File: src/rtl/adder_bist_driver.sv
// Self-test driver for a combinational WIDTH-bit adder: applies 4 directed vectors
// and then LFSR vectors, and checks each result against a golden a+b+cin.
module adder_bist_driver #(
    parameter int          WIDTH       = 16,
    parameter int          NUM_VECTORS = 256,
    parameter logic [31:0] SEED        = 32'h1ACE_B00C
) (
    input  logic             clk,
    input  logic             rst,
    input  logic             start,
    output logic [WIDTH-1:0] a,
    output logic [WIDTH-1:0] b,
    output logic             cin,
    input  logic [WIDTH-1:0] sum,
    input  logic             cout,
    output logic             busy,
    output logic             done,
    output logic             pass,
    output logic [15:0]      err_count,
    output logic [15:0]      first_fail_idx
);

    typedef enum logic [1:0] {IDLE = 2'd0, RUN = 2'd1, DONE = 2'd2} state_t;

    localparam logic [31:0] SEED_EFF  = (SEED == 32'h0) ? 32'h1 : SEED;
    localparam logic [31:0] LFSR_TAPS = 32'h8020_0003;
    localparam logic [15:0] PAT_A     = 16'hAAAA;
    localparam logic [15:0] PAT_B     = 16'h5555;
    localparam logic [15:0] LAST_IDX  = 16'(NUM_VECTORS - 1);

    state_t          state_q;
    logic [15:0]     idx_q;
    logic [31:0]     lfsr_q;

    logic [15:0]     vec_k;
    logic [WIDTH-1:0] a_d, b_d;
    logic            cin_d;
    logic [31:0]     lfsr_d;
    logic [WIDTH:0]  exp_res;
    logic            mismatch;
    logic [15:0]     err_d, ffi_d;

    always_comb begin
        // Index of the vector that the next edge will place on a/b/cin.
        vec_k  = (state_q == RUN) ? idx_q + 16'd1 : 16'd0;
        a_d    = '0;
        b_d    = '0;
        cin_d  = 1'b0;
        lfsr_d = lfsr_q;
        case (vec_k)
            16'd0: begin
                a_d   = '0;
                b_d   = '0;
                cin_d = 1'b0;
            end
            16'd1: begin
                a_d   = '1;
                b_d   = {{(WIDTH-1){1'b0}}, 1'b1};
                cin_d = 1'b0;
            end
            16'd2: begin
                a_d   = '1;
                b_d   = '1;
                cin_d = 1'b1;
            end
            16'd3: begin
                a_d   = PAT_A[WIDTH-1:0];
                b_d   = PAT_B[WIDTH-1:0];
                cin_d = 1'b1;
            end
            default: begin
                a_d    = lfsr_q[WIDTH-1:0];
                b_d    = lfsr_q[16 +: WIDTH];
                cin_d  = lfsr_q[31] ^ lfsr_q[0];
                lfsr_d = {1'b0, lfsr_q[31:1]} ^ (lfsr_q[0] ? LFSR_TAPS : 32'h0);
            end
        endcase

        exp_res  = {1'b0, a} + {1'b0, b} + {{WIDTH{1'b0}}, cin};
        mismatch = (exp_res[WIDTH-1:0] != sum) || (exp_res[WIDTH] != cout);
        err_d    = (mismatch && err_count != 16'hFFFF) ? err_count + 16'd1 : err_count;
        ffi_d    = (mismatch && first_fail_idx == 16'hFFFF) ? idx_q : first_fail_idx;
    end

    always_ff @(posedge clk or posedge rst) begin
        if (rst) begin
            state_q        <= IDLE;
            idx_q          <= 16'd0;
            lfsr_q         <= SEED_EFF;
            a              <= '0;
            b              <= '0;
            cin            <= 1'b0;
            busy           <= 1'b0;
            done           <= 1'b0;
            pass           <= 1'b0;
            err_count      <= 16'd0;
            first_fail_idx <= 16'hFFFF;
        end else begin
            case (state_q)
                IDLE, DONE: begin
                    if (start) begin
                        state_q        <= RUN;
                        idx_q          <= 16'd0;
                        lfsr_q         <= SEED_EFF;
                        a              <= a_d;
                        b              <= b_d;
                        cin            <= cin_d;
                        busy           <= 1'b1;
                        done           <= 1'b0;
                        pass           <= 1'b0;
                        err_count      <= 16'd0;
                        first_fail_idx <= 16'hFFFF;
                    end
                end
                RUN: begin
                    err_count      <= err_d;
                    first_fail_idx <= ffi_d;
                    if (idx_q == LAST_IDX) begin
                        state_q <= DONE;
                        a       <= '0;
                        b       <= '0;
                        cin     <= 1'b0;
                        busy    <= 1'b0;
                        done    <= 1'b1;
                        pass    <= (err_d == 16'd0);
                    end else begin
                        idx_q  <= idx_q + 16'd1;
                        lfsr_q <= lfsr_d;
                        a      <= a_d;
                        b      <= b_d;
                        cin    <= cin_d;
                    end
                end
                default: state_q <= IDLE;
            endcase
        end
    end

endmodule

File: config.mk
export PLATFORM = ihp-sg13g2
export DESIGN_NAME = adder_bist_driver
export DESIGN_NICKNAME = d
export VERILOG_FILES = /design/src/rtl/adder_bist_driver.sv
export SDC_FILE = /design/constraint.sdc
export NUM_CORES = 1
export LEC_CHECK = 0
export ABC_AREA = 1
export BUFFER_PORTS_ARGS = -buffer_cell sg13g2_buf_2
export CELL_PAD_IN_SITES_DETAIL_PLACEMENT = 1
export CELL_PAD_IN_SITES_GLOBAL_PLACEMENT = 1
export CORE_MARGIN = 22
export CORE_UTILIZATION = 41
export CTS_CLUSTER_DIAMETER = 150
export DETAILED_ROUTE_END_ITERATION = 8
export HOLD_SLACK_MARGIN = 0.08
export PLACE_DENSITY_LB_ADDON = 0.1
export SYNTH_ARGS = -nofsm -noshare
export SYNTH_HDL_FRONTEND = slang
export SYNTH_SLANG_ARGS = --single-unit
File: constraint.sdc
create_clock -name clk -period 2.6 [get_ports clk]
set_input_delay 0.13 -clock clk [delete_from_list [all_inputs] [get_ports clk]]
set_output_delay 0.13 -clock clk [all_outputs]
set_load 0.02 [all_outputs]
---- Word-level counts from Yosys, hierarchy flattened ----
Cells that the tools add are included.
word-level totals
  flip-flop bits (word level) ............. 118
  output and inout port bits .............. 68
  word-level logic and storage cells ...... 87
operators by class
  add/sub/neg operators ................... 4
  equal/unequal tests ..................... 15
  muxes and demuxes ....................... 37
  bitwise operators ....................... 2
  reductions and logical operators ........ 18
operator list
  operator                 count
  $mux W16                 10
  $pmux W16 S2             5
  $mux W32                 4
  $pmux W16 S4             1
  $pmux W32 S2             1
  $pmux W16 S3             1
  $add A16 B1 Y16 const B  2
  $eq A16 B2 Y1 const B    2
  $logic_not A16 Y1        2
  $xor A31 B32 Y32         1
  $add A16 B16 Y17         1
  $add A17 B1 Y17          1
  $eq A16 B1 Y1 const B    1
  $eq A16 B16 Y1 const B   1
  $eq A16 B8 Y1 const B    1
  $ne A16 B16 Y1           1
  $ne A16 B16 Y1 const B   1
  $pmux W1 S2              5
  $reduce_and A3 Y1        3
  $reduce_or A2 Y1         4
  $mux W1                  7
  $ne A2 B2 Y1 const B     3
  $mux W2                  2
  $ne A2 B1 Y1 const B     2
  12 further kinds         14

---- Depth between registers and ports, before layout ----
Gate-level depths: netlist (run 1).
  word-level depth ........................ 9
  gate-level depth with buffers ........... 36

---- Least setup slack after synthesis (run 1) ----
Ideal clock, no wire load.
  path type ............................... reg2reg
  from .................................... register idx_q[1]
  to ...................................... register lfsr_q[3]
  library setup time ...................... 119 ps
  arrival ................................. 2304 ps
  setup slack ............................. 177 ps
  cell stages (with the launch flop) ...... 37
  clock period less this slack ............ 2423 ps
  cell sequence ........................... dfrbpq_1 > nand2_2 > nor2_2 > inv_2 > nor2_2 > inv_2 > nor2_2 > inv_2 > nor2_2 > inv_2 > nor2_2 > inv_2 > nor2_2 > inv_2 > nor2_2 > inv_2 > nor2_2 > nand2_2 > nor2_2 > inv_2 > nor2_2 > inv_2 > nor3_2 > nor2_2 > a21oi_2 > buf_8 > inv_2 > o21ai_1 > nand3_1 > buf_4 > inv_2 > a21oi_1 > buf_4 > inv_4 > buf_8 > nor3_1 > a21o_1
on the way
  longest elaborated chain between the ends .. 6
  elaborated cells between the ends (all ways) .. 11
ends and longest elaborated chain
  what                                         RTL line  RTL
  from (decl)                                  32        logic [15:0] idx_q;
  from (signal assigned)                       127       idx_q <= idx_q + 16'd1;
  $add A16 B1 Y16                              45        vec_k = (state_q == RUN) ? idx_q + 16'd1 : 16'd0;
  $mux W16                                     45
  $eq A16 B2 Y1, or another cell as far along  50        case (vec_k)
  $reduce_or A4 Y1 (no line)                   -
  $ne A2 B2 Y1 (no line)                       -
  $reduce_and A4 Y1 (no line) (*)              -
  to (signal assigned)                         128       lfsr_q <= lfsr_d;
  to (decl)                                    33        logic [31:0] lfsr_q;
Every way passes the cells marked *; elsewhere a longest branch is shown, timed or not.
A chain may end at the register's enable or synchronous reset.

---- Final worst setup path (run 1) ----
  from .................................... register idx_q[0]
  to ...................................... register lfsr_q[22]
The elaborated chain is that of the path after synthesis.

==> flow_metrics.tcl, run 1 <==
set metrics [dict create \
    ys_ff_latch 118 \
    synthXorXnorAreaFrac_pct 5.301 \
    grt_overflow 0 \
    slew_headroom_pct 85.92 \
    critical_path_class "flip-flop to flip-flop" \
    final_layout_size_suffix_gt1_share_pct 23.38 \
    core-area_um2 28100 \
    ir_drop_mv 9.249 \
    design_area_um2 15430 \
    switchingPower_mw 3.117 \
    cts-root-buf "buf_8" \
    synth_cell_types 29 \
    clock.fmax_mhz 381.3 \
    hold_violations 0 \
    start_util_pct 41.90 \
    synth_ff_type "dfrbpq_1" \
    syn_nets 844 \
    status "finished, violations left" \
    rsz0062_at_grt "true" \
    first_iter_violations 222 \
    die_area_um2 45570 \
    fin_crit_sh_pct 100.9 \
    routabilityCongestion 0.5150 \
    whs_ps 126.4 \
    synth_comb_area_leader "simple AND/OR/NAND/NOR gates" \
    post_dp_cell_area_um2 13070 \
    comb_power_share_pct 35.0 \
    grt_pass1_wl_um 43780 \
    cp_max_fo 7 \
    clockBufferDepth 3 \
    dpl.hpwl_um 21430 \
    drtAntennaViolNets 0 \
    finClkSkew_ps 6.920 \
    period_needed_ps 2623 \
    muxShareOfSynthArea_pct 0 \
    nNetsFinal 1090 \
    tap_cells 0 \
    cts.sinks 118 \
    ys_seq_area_share_pct 49.10 \
    grt_pass1_vias 6670 \
    critPathLaunchType "flip-flop" \
    ioPinCount 88 \
    viasPerCell 5.718 \
    syn_to_final_growth_pct 31.07 \
    grt_start_max_net_pins 17 \
    yosys_warnings 1 \
    final_core_util_pct 54.91 \
    drv_fanout 1 \
    cp_data_arrival_time_ps 2870 \
    hold_path_class "input port to async pin" \
    wl_um 28350 \
    fin_cells 1078 \
    dr.pass1.iters 4 \
    setup_viol_count_final 3 \
    io_buffers 87 \
    leakagePower_nw 800.1 \
    slowest_delay_ps 200 \
    tns_ps -40.24 \
    clk_pin_slew_worst_paths_ps 20 \
    yosys.area_share.simple_pct 22.78 \
    required_ps 2850 \
    synth_compound_area_share_pct 14.16 \
    dp_cells 972 \
    cts_tree "built" \
    switching_share_pct 31.41 \
    drc 0 \
    diodes 0 \
    numCtsBuffers 49 \
    end_kind "flip-flop" \
    netlist_area_um2 11770 \
    setup_ws_ps -22.57 \
    power_density_nw_per_um2 643.1 \
    rows 44 \
    antenna_found_initial 0 \
    die_w_um 213.5 \
    power.share.sequential_pct 39.3 \
    wl_per_cell_um 26.30 \
    num_vias 6164 \
    die_y_um 213.5 \
    clkPwrFrac_pct 25.8 \
    critPathSlowestCell "dfrbpq_2" \
    cts_max_level 5 \
    drv_cap 0 \
    grt_use_total_pct 8.258 \
    maxSlewViolCount 0 \
    syn-mean-instance-area_um2 14.29 \
    worst-r2r-cell-count 35 \
    tightestPinTransition_ps 353.0 \
    violations "max-fanout violations, negative setup slack" \
    p_int_mw 6.806 \
    synthCells 824 \
    insertion_delay_ps 370 \
]
[cell families (layout without fill, tap and decap cells)]
logic type                count (synthesis)  after routing
and+or+nand+nor                         328            328
AOI/OAI and AO/OA                       175            175
xor gates and xnor gates                 43             43
DFF                                     118            118
buffers and inverters                   160            414
[cell usage after synthesis, types with 17 or more instances]
master,count,area (um2)
dfrbpq_1,118,5781
a21o_1,17,215.9
o21ai_1,132,1198
buf_1,24,174.2
nand2_1,153,1110
a21oi_1,22,199.6
nor3_1,25,226.8
inv_1,114,620.5
xnor2_1,31,450.0
nand3_1,59,535.2
nor2_1,47,341.1
[routing by layer]
metal	track usage (%)	vias up	wire length, um
Metal1	-	3265	-
Metal2	21.22	2844	15990
Metal3	12.68	55	11970
Metal4	0.1278	0	394
Metal5	0	-	0
[through the flow]
stage | setup WS (ps) | power, mW
after floorplan | 176.7 | 5.989
after global placement | 35.35 | 6.941
after detailed placement | -82.44 | 7.062
after CTS | 2.853 | 9.744
after global routing | -256.6 | 10.51
final | -22.57 | 9.925
[power groups by stage]
stage / clock network, mW / logic [mW] / registers [mW]
floorplan: 0 / 1.97 / 4.02
global placement: 0 / 3.07 / 3.87
detailed placement: 0 / 3.16 / 3.90
CTS: 2.58 / 3.27 / 3.89
global route: 2.67 / 3.86 / 3.97
finish: 2.56 / 3.47 / 3.90
[worst max-delay path: cells and delay by family, from the launching register on]
family	cells	cell delay [ps]
buffers and inverters	15	900
AO/OA/AOI/OAI	4	350
AND/OR/NAND/NOR	16	1060
flip-flops	1	200
[repair_timing]
action,CTS,global route
pin swaps,11,33
hold buffers,1,0
endpoints found under the setup margin,44,96
resized for setup,20,64
hold endpoints to repair,1,0
setup buffers,23,28
[cells in the final DEF (no fill, tap or decap), drive strengths merged]
cell type    synthesis  routed
nand2b               7       7
dfrbpq             118     118
nor2b                6       6
nor3                27      27
nor4                 2       2
a21o                17      17
a21oi               25      25
buf                 33     276
nand3               59      59
dlygate4sd3          0       1
and2                 1       1
o21ai              132     132
inv                127     137
nand4               10      10
xor2                12      12
a22oi                1       1
xnor2               31      31
nand2              155     155
and3                 1       1
nand3b               1       1
nor2                59      59
[path summary, 6_finish.rpt]
check | slack (ps) | to | from
setup / recovery | -20 | lfsr_q[22] | idx_q[0]
hold / removal | 130 | err_count[13] | rst
min in group clk | 290 | lfsr_q[7] | lfsr_q[7]
setup reg to reg | -20 | lfsr_q[22] | idx_q[0]
hold reg to reg | 290 | lfsr_q[7] | lfsr_q[7]
max in group asynchronous | 1730 | b[3] | rst
[registers in the layout, indices dropped and copies added (netlist names)]
name            cells
first_fail_idx     16
idx_q              16
a                  16
cin                 1
pass                1
err_count          16
state_q             2
b                  16
done                1
busy                1
lfsr_q             32
[layout make-up]
class                           instances  area (um2)
Clock buffer                           49        1504
Sequential cell                       118        5788
Inverter                              127       720.3
Timing Repair Buffer                  228        2172
Fill cell                            1930       12670
Multi-Input combinational cell        546        5193
Clock inverter                         10       54.43
(Power assumes the default switching activity.)
==> run 2, diff against run 1 <==
- ABC_AREA: 1 -> 0
- CORE_UTILIZATION: 41 -> 42
- SKIP_CTS_REPAIR_TIMING: not set -> 1
==> flow_metrics.tcl, run 2 <==
set metrics [dict create \
    regMostFlops "lfsr_q" \
    gr-usage-metal2_pct 22.58 \
    core-area_um2 29310 \
    ir_drop_mv 9.510 \
    drc 0 \
    leakagePower_nw 888.8 \
    fin_cells 1014 \
    antenna_found_initial 0 \
    synth_cell_types 31 \
    rows 45 \
    timing.rr.start "b[1]" \
    die_area_um2 46830 \
    drtAntennaViolNets 0 \
    yosysMostFrequentCell "dfrbpq_1" \
    required_ps 2850 \
    setup_ws_ps 164.1 \
    grt_overflow 0 \
    dr.pass1.iters 4 \
    grt_use_total_pct 8.602 \
    grt_pass1_wl_um 47580 \
    final_common_cell "dfrbpq_1" \
    metal3_usage_pct 12.94 \
    final_layout_size_suffix_gt1_share_pct 15.68 \
    ys_top_cells_by_area "dfrbpq_1, o21ai_1, nand2_1" \
    r2r_setup_slack_ps 160 \
    first_iter_violations 281 \
    power_density_nw_per_um2 666.0 \
    critical_path_class "flip-flop to flip-flop" \
    die_w_um 216.4 \
    grt_pass1_vias 6864 \
    end_kind "flip-flop" \
    hold_path_class "input port to async pin" \
    insertion_delay_ps 370 \
    status "finished, violations left" \
    die_y_um 216.4 \
    violations "max-fanout violations" \
    grt.busiest_layer "Metal2" \
    largest_reg_flops 32 \
    maxSlewViolCount 0 \
    syn-mean-instance-area_um2 15.08 \
    pre_cts_ws_ps 24.16 \
    final_cell_mix "dfrbpq_1, o21ai_1, buf_2" \
    diodes 0 \
    ys_ff_latch 118 \
    period_needed_ps 2436 \
    ys_seq_area_share_pct 46.31 \
    yosys_warnings 1 \
    netlist_area_um2 12480 \
    numCtsBuffers 49 \
    cts-root-buf "buf_8" \
    worst-r2r-cell-count 15 \
    setup_viol_count_final 0 \
    cts_tree "built" \
    hold_violations 0 \
    synthCells 828 \
    cts_max_level 5 \
    viasPerCell 6.448 \
    fin_crit_sh_pct 93.69 \
    critPathLaunchType "flip-flop" \
    tap_cells 0 \
    grt_start_max_net_pins 17 \
    tightestPinTransition_ps 452.4 \
    wl_um 30250 \
    start_util_pct 42.59 \
    routabilityCongestion 0.5278 \
    cp_data_arrival_time_ps 2680 \
    synth_ff_type "dfrbpq_1" \
    yosys-top-cells-count "dfrbpq_1, o21ai_1, nand2_1" \
    syn_nets 848 \
    wl_per_cell_um 29.83 \
    yosysTopAreaCell "dfrbpq_1" \
    whs_ps 143.1 \
    fill_cells 2008 \
    clk_pin_slew_worst_paths_ps 20 \
    metal4_usage_pct 0 \
    clock.fmax_mhz 410.5 \
    num_vias 6538 \
    io_buffers 87 \
    clockBufferDepth 3 \
    cts.sinks 118 \
    r2r-end "first_fail_idx[6]" \
    finClkSkew_ps 8.297 \
    drv_fanout 1 \
    syn_to_final_growth_pct 21.14 \
    ioPinCount 88 \
    yosysTopAreaCellShare_pct 46.31 \
    dpl.hpwl_um 23190 \
    crit_path_end "first_fail_idx[6]" \
    final_core_util_pct 51.60 \
    crit_start "b[1]" \
    cp_max_fo 8 \
    drv_cap 0 \
    nNetsFinal 1026 \
    dp_cells 944 \
    slew_headroom_pct 81.96 \
]
[run 2: area by class of cell]
type / instances / area, um2 / area share, %
clock inverters: 10 / 54.43 / 0.3599
clock buffers: 49 / 1504 / 9.945
repair buffers: 188 / 1606 / 10.62
multi-input cells: 586 / 5835 / 38.58
flip-flops and latches: 118 / 5782 / 38.23
inverters: 63 / 342.9 / 2.267
[run 2: cell families (layout without fill, tap and decap cells)]
| family | after synthesis | count (layout) | synth area share [%] |
|---|---|---|---|
| XOR/XNOR | 42 | 42 | 4.884 |
| AND/OR/NAND/NOR | 287 | 287 | 19.97 |
| buffers and inverters | 124 | 310 | 7.078 |
| AO/OA/AOI/OAI | 234 | 234 | 18.42 |
| multiplexers | 23 | 23 | 3.343 |
| flip-flops | 118 | 118 | 46.31 |
[run 2: worst min-delay path by stage]
| stage | from | endpoint | slack (ps) | cells after the start |
|---|---|---|---|---|
| floorplan | start | state_q[1] | 210 | 1 |
| global placement | lfsr_q[13] | lfsr_q[13] | 280 | 2 |
| detailed placement | lfsr_q[13] | lfsr_q[13] | 280 | 2 |
| CTS | start | state_q[1] | -100 | 2 |
| global route | rst | first_fail_idx[13] | 180 | 2 |
| finish | rst | first_fail_idx[13] | 140 | 2 |
[run 2: critical path: stages, from the launching register on]
cell and delay (ps):
dfrbpq_1 210, a22oi_1 130, a21o_1 150, a221oi_1 310, a21oi_2 130, o21ai_1 160
mux2_1 190, a221oi_1 180, nor4_2 90, buf_4 110, nand2_2 50, nand2_2 60
o21ai_1 140, buf_8 130, buf_1 100, mux2_1 170
[run 2: through the flow]
stage	power, mW	setup TNS (ps)	area (um2)
after floorplan	6.269	0	12480
after global placement	7.332	0	13450
after detailed placement	7.462	0	13450
after CTS	10.07	0	15010
after global routing	10.72	-433.1	15120
final	10.07	0	15120
[run 2: per-layer routing]
layer,vias up,routed length (um)
Metal5,-,0
Metal1,3300,-
Metal4,0,719
Metal2,3140,16620
Metal3,98,12910
[run 2: power breakdown]
part,internal (mW),switching [mW]
clock,1.83,0.732
combinational,1.46,2.13
sequential,3.44,0.475
==> run 3, diff against run 2 <==
- CTS_BUF_LIST: not set -> sg13g2_buf_16
- GPL_ROUTABILITY_DRIVEN: not set -> 1
==> flow_metrics.tcl, run 3 (synthesized netlist as in run 2, its figures left out) <==
set metrics [dict create \
    die_y_um 216.4 \
    diodes 0 \
    end_kind "flip-flop" \
    num_vias 6526 \
    fill_cells 1971 \
    dr.pass1.iters 4 \
    viasPerCell 6.423 \
    grt_start_max_net_pins 17 \
    nNetsFinal 1028 \
    grt_pass1_vias 6861 \
    io_buffers 87 \
    drv_cap 0 \
    die_area_um2 46830 \
    wl_um 30770 \
    post_dp_cell_area_um2 13450 \
    whs_ps 232.7 \
    critical_path_class "flip-flop to flip-flop" \
    syn_to_final_growth_pct 27.07 \
    wl_per_cell_um 30.29 \
    cp_max_fo 7 \
    cts_tree "built" \
    final_layout_size_suffix_gt1_share_pct 15.35 \
    dp_cells 944 \
    ir_drop_mv 8.714 \
    leakagePower_nw 860.3 \
    final_common_cell "dfrbpq_1" \
    slew_headroom_pct 81.82 \
    path_depth 14 \
    power_density_nw_per_um2 707.8 \
    first_iter_violations 278 \
    cts-root-buf "buf_16" \
    slowest_delay_ps 330 \
    fin_crit_sh_pct 95.84 \
    finClkSkew_ps 4.027 \
    clk_pin_slew_worst_paths_ps 20 \
    grt_use_total_pct 8.729 \
    cp_data_arrival_time_ps 2660 \
    cts.sinks 118 \
    hold_violations 0 \
    cts_max_level 5 \
    insertion_delay_ps 290 \
    final_cell_mix "dfrbpq_1, o21ai_1, buf_2" \
    drc 0 \
    grt_pass1_wl_um 48110 \
    clockBufferDepth 3 \
    period_needed_ps 2492 \
    clock.fmax_mhz 401.3 \
    start_util_pct 42.59 \
    die_w_um 216.4 \
    grt_overflow 0 \
    ioPinCount 88 \
    crit_family "compound AO/OA/AOI/OAI gates" \
    routabilityCongestion 0.5278 \
    worstPathCellList "a22oi_1 -> a21o_1 -> a221oi_1 -> a21oi_2 -> o21ai_1 -> mux2_1 -> a221oi_1 -> nor4_2 -> buf_4 -> nand2_2 -> buf_1 -> nand4_1 -> o21ai_1 -> and2_1" \
    status "finished, violations left" \
    setup_viol_count_final 0 \
    drv_fanout 1 \
    violations "max-fanout violations" \
    critPathSlowestCell "a221oi_1" \
    largest_reg_flops 32 \
    required_ps 2770 \
    drtAntennaViolNets 0 \
    worst-r2r-cell-count 14 \
    critPathLaunchType "flip-flop" \
    antenna_found_initial 0 \
    fin_cells 1016 \
    cp.buffers_inverters 2 \
    maxSlewViolCount 0 \
    tightestPinTransition_ps 455.7 \
    tap_cells 0 \
    design_area_um2 15870 \
    regMostFlops "lfsr_q" \
    numCtsBuffers 49 \
    core-area_um2 29310 \
    hold_path_class "input port to async pin" \
    rows 45 \
    dpl.hpwl_um 23190 \
]
-- run 3: path summary, 6_finish.rpt --
path,from,endpoint,slack (ps)
max,a[1],err_count[15],110
min,rst,first_fail_idx[13],230
max reg2reg,a[1],err_count[15],110
min reg2reg,lfsr_q[13],lfsr_q[13],280
max in group asynchronous,rst,cin,1580
min in group clk,lfsr_q[13],lfsr_q[13],280
-- run 3: cell type report --
class,count,area [um2],share of cell area [%]
clock buffer,49,2223,14.01
sequential,118,5781,36.44
clock inverter,10,54.43,0.3431
inverter,63,342.9,2.161
multi-input combinational,586,5830,36.75
timing repair buffer,190,1635,10.30
-- run 3: report_power, final --
group          switching [mW]  total, mW  internal (mW)
clock                   0.897       3.63           2.73
sequential              0.480       3.92           3.44
combinational            2.16       3.67           1.51
-- run 3: metrics by stage --
stage	power, mW	setup WS, ps	TNS, ps	utilization, %
finish	11.23	108.1	0	54.13
CTS	11.16	3.604	0	53.64
global route	11.86	-31.01	-224.6	54.13
detailed placement	7.462	24.16	0	45.87
global placement	7.332	115.0	0	45.87
floorplan	6.269	240.0	0	-
-- run 3: per-layer routing --
metal   global-route usage [%]  routed length (um)  vias to the layer above
Metal1                       -                   -                     3300
Metal5                       0                   0                        -
Metal3                   13.05               12940                      106
Metal4                       0                 798                        0
Metal2                   23.02               17040                     3120
-- run 3: worst register-to-register path, stage by stage (launching register included) --
cell	delay [ps]
dfrbpq_1	240
a22oi_1	130
a21o_1	150
a221oi_1	330
a21oi_2	140
o21ai_1	160
mux2_1	190
a221oi_1	180
nor4_2	90
buf_4	110
nand2_2	60
buf_1	110
nand4_1	230
o21ai_1	160
and2_1	110
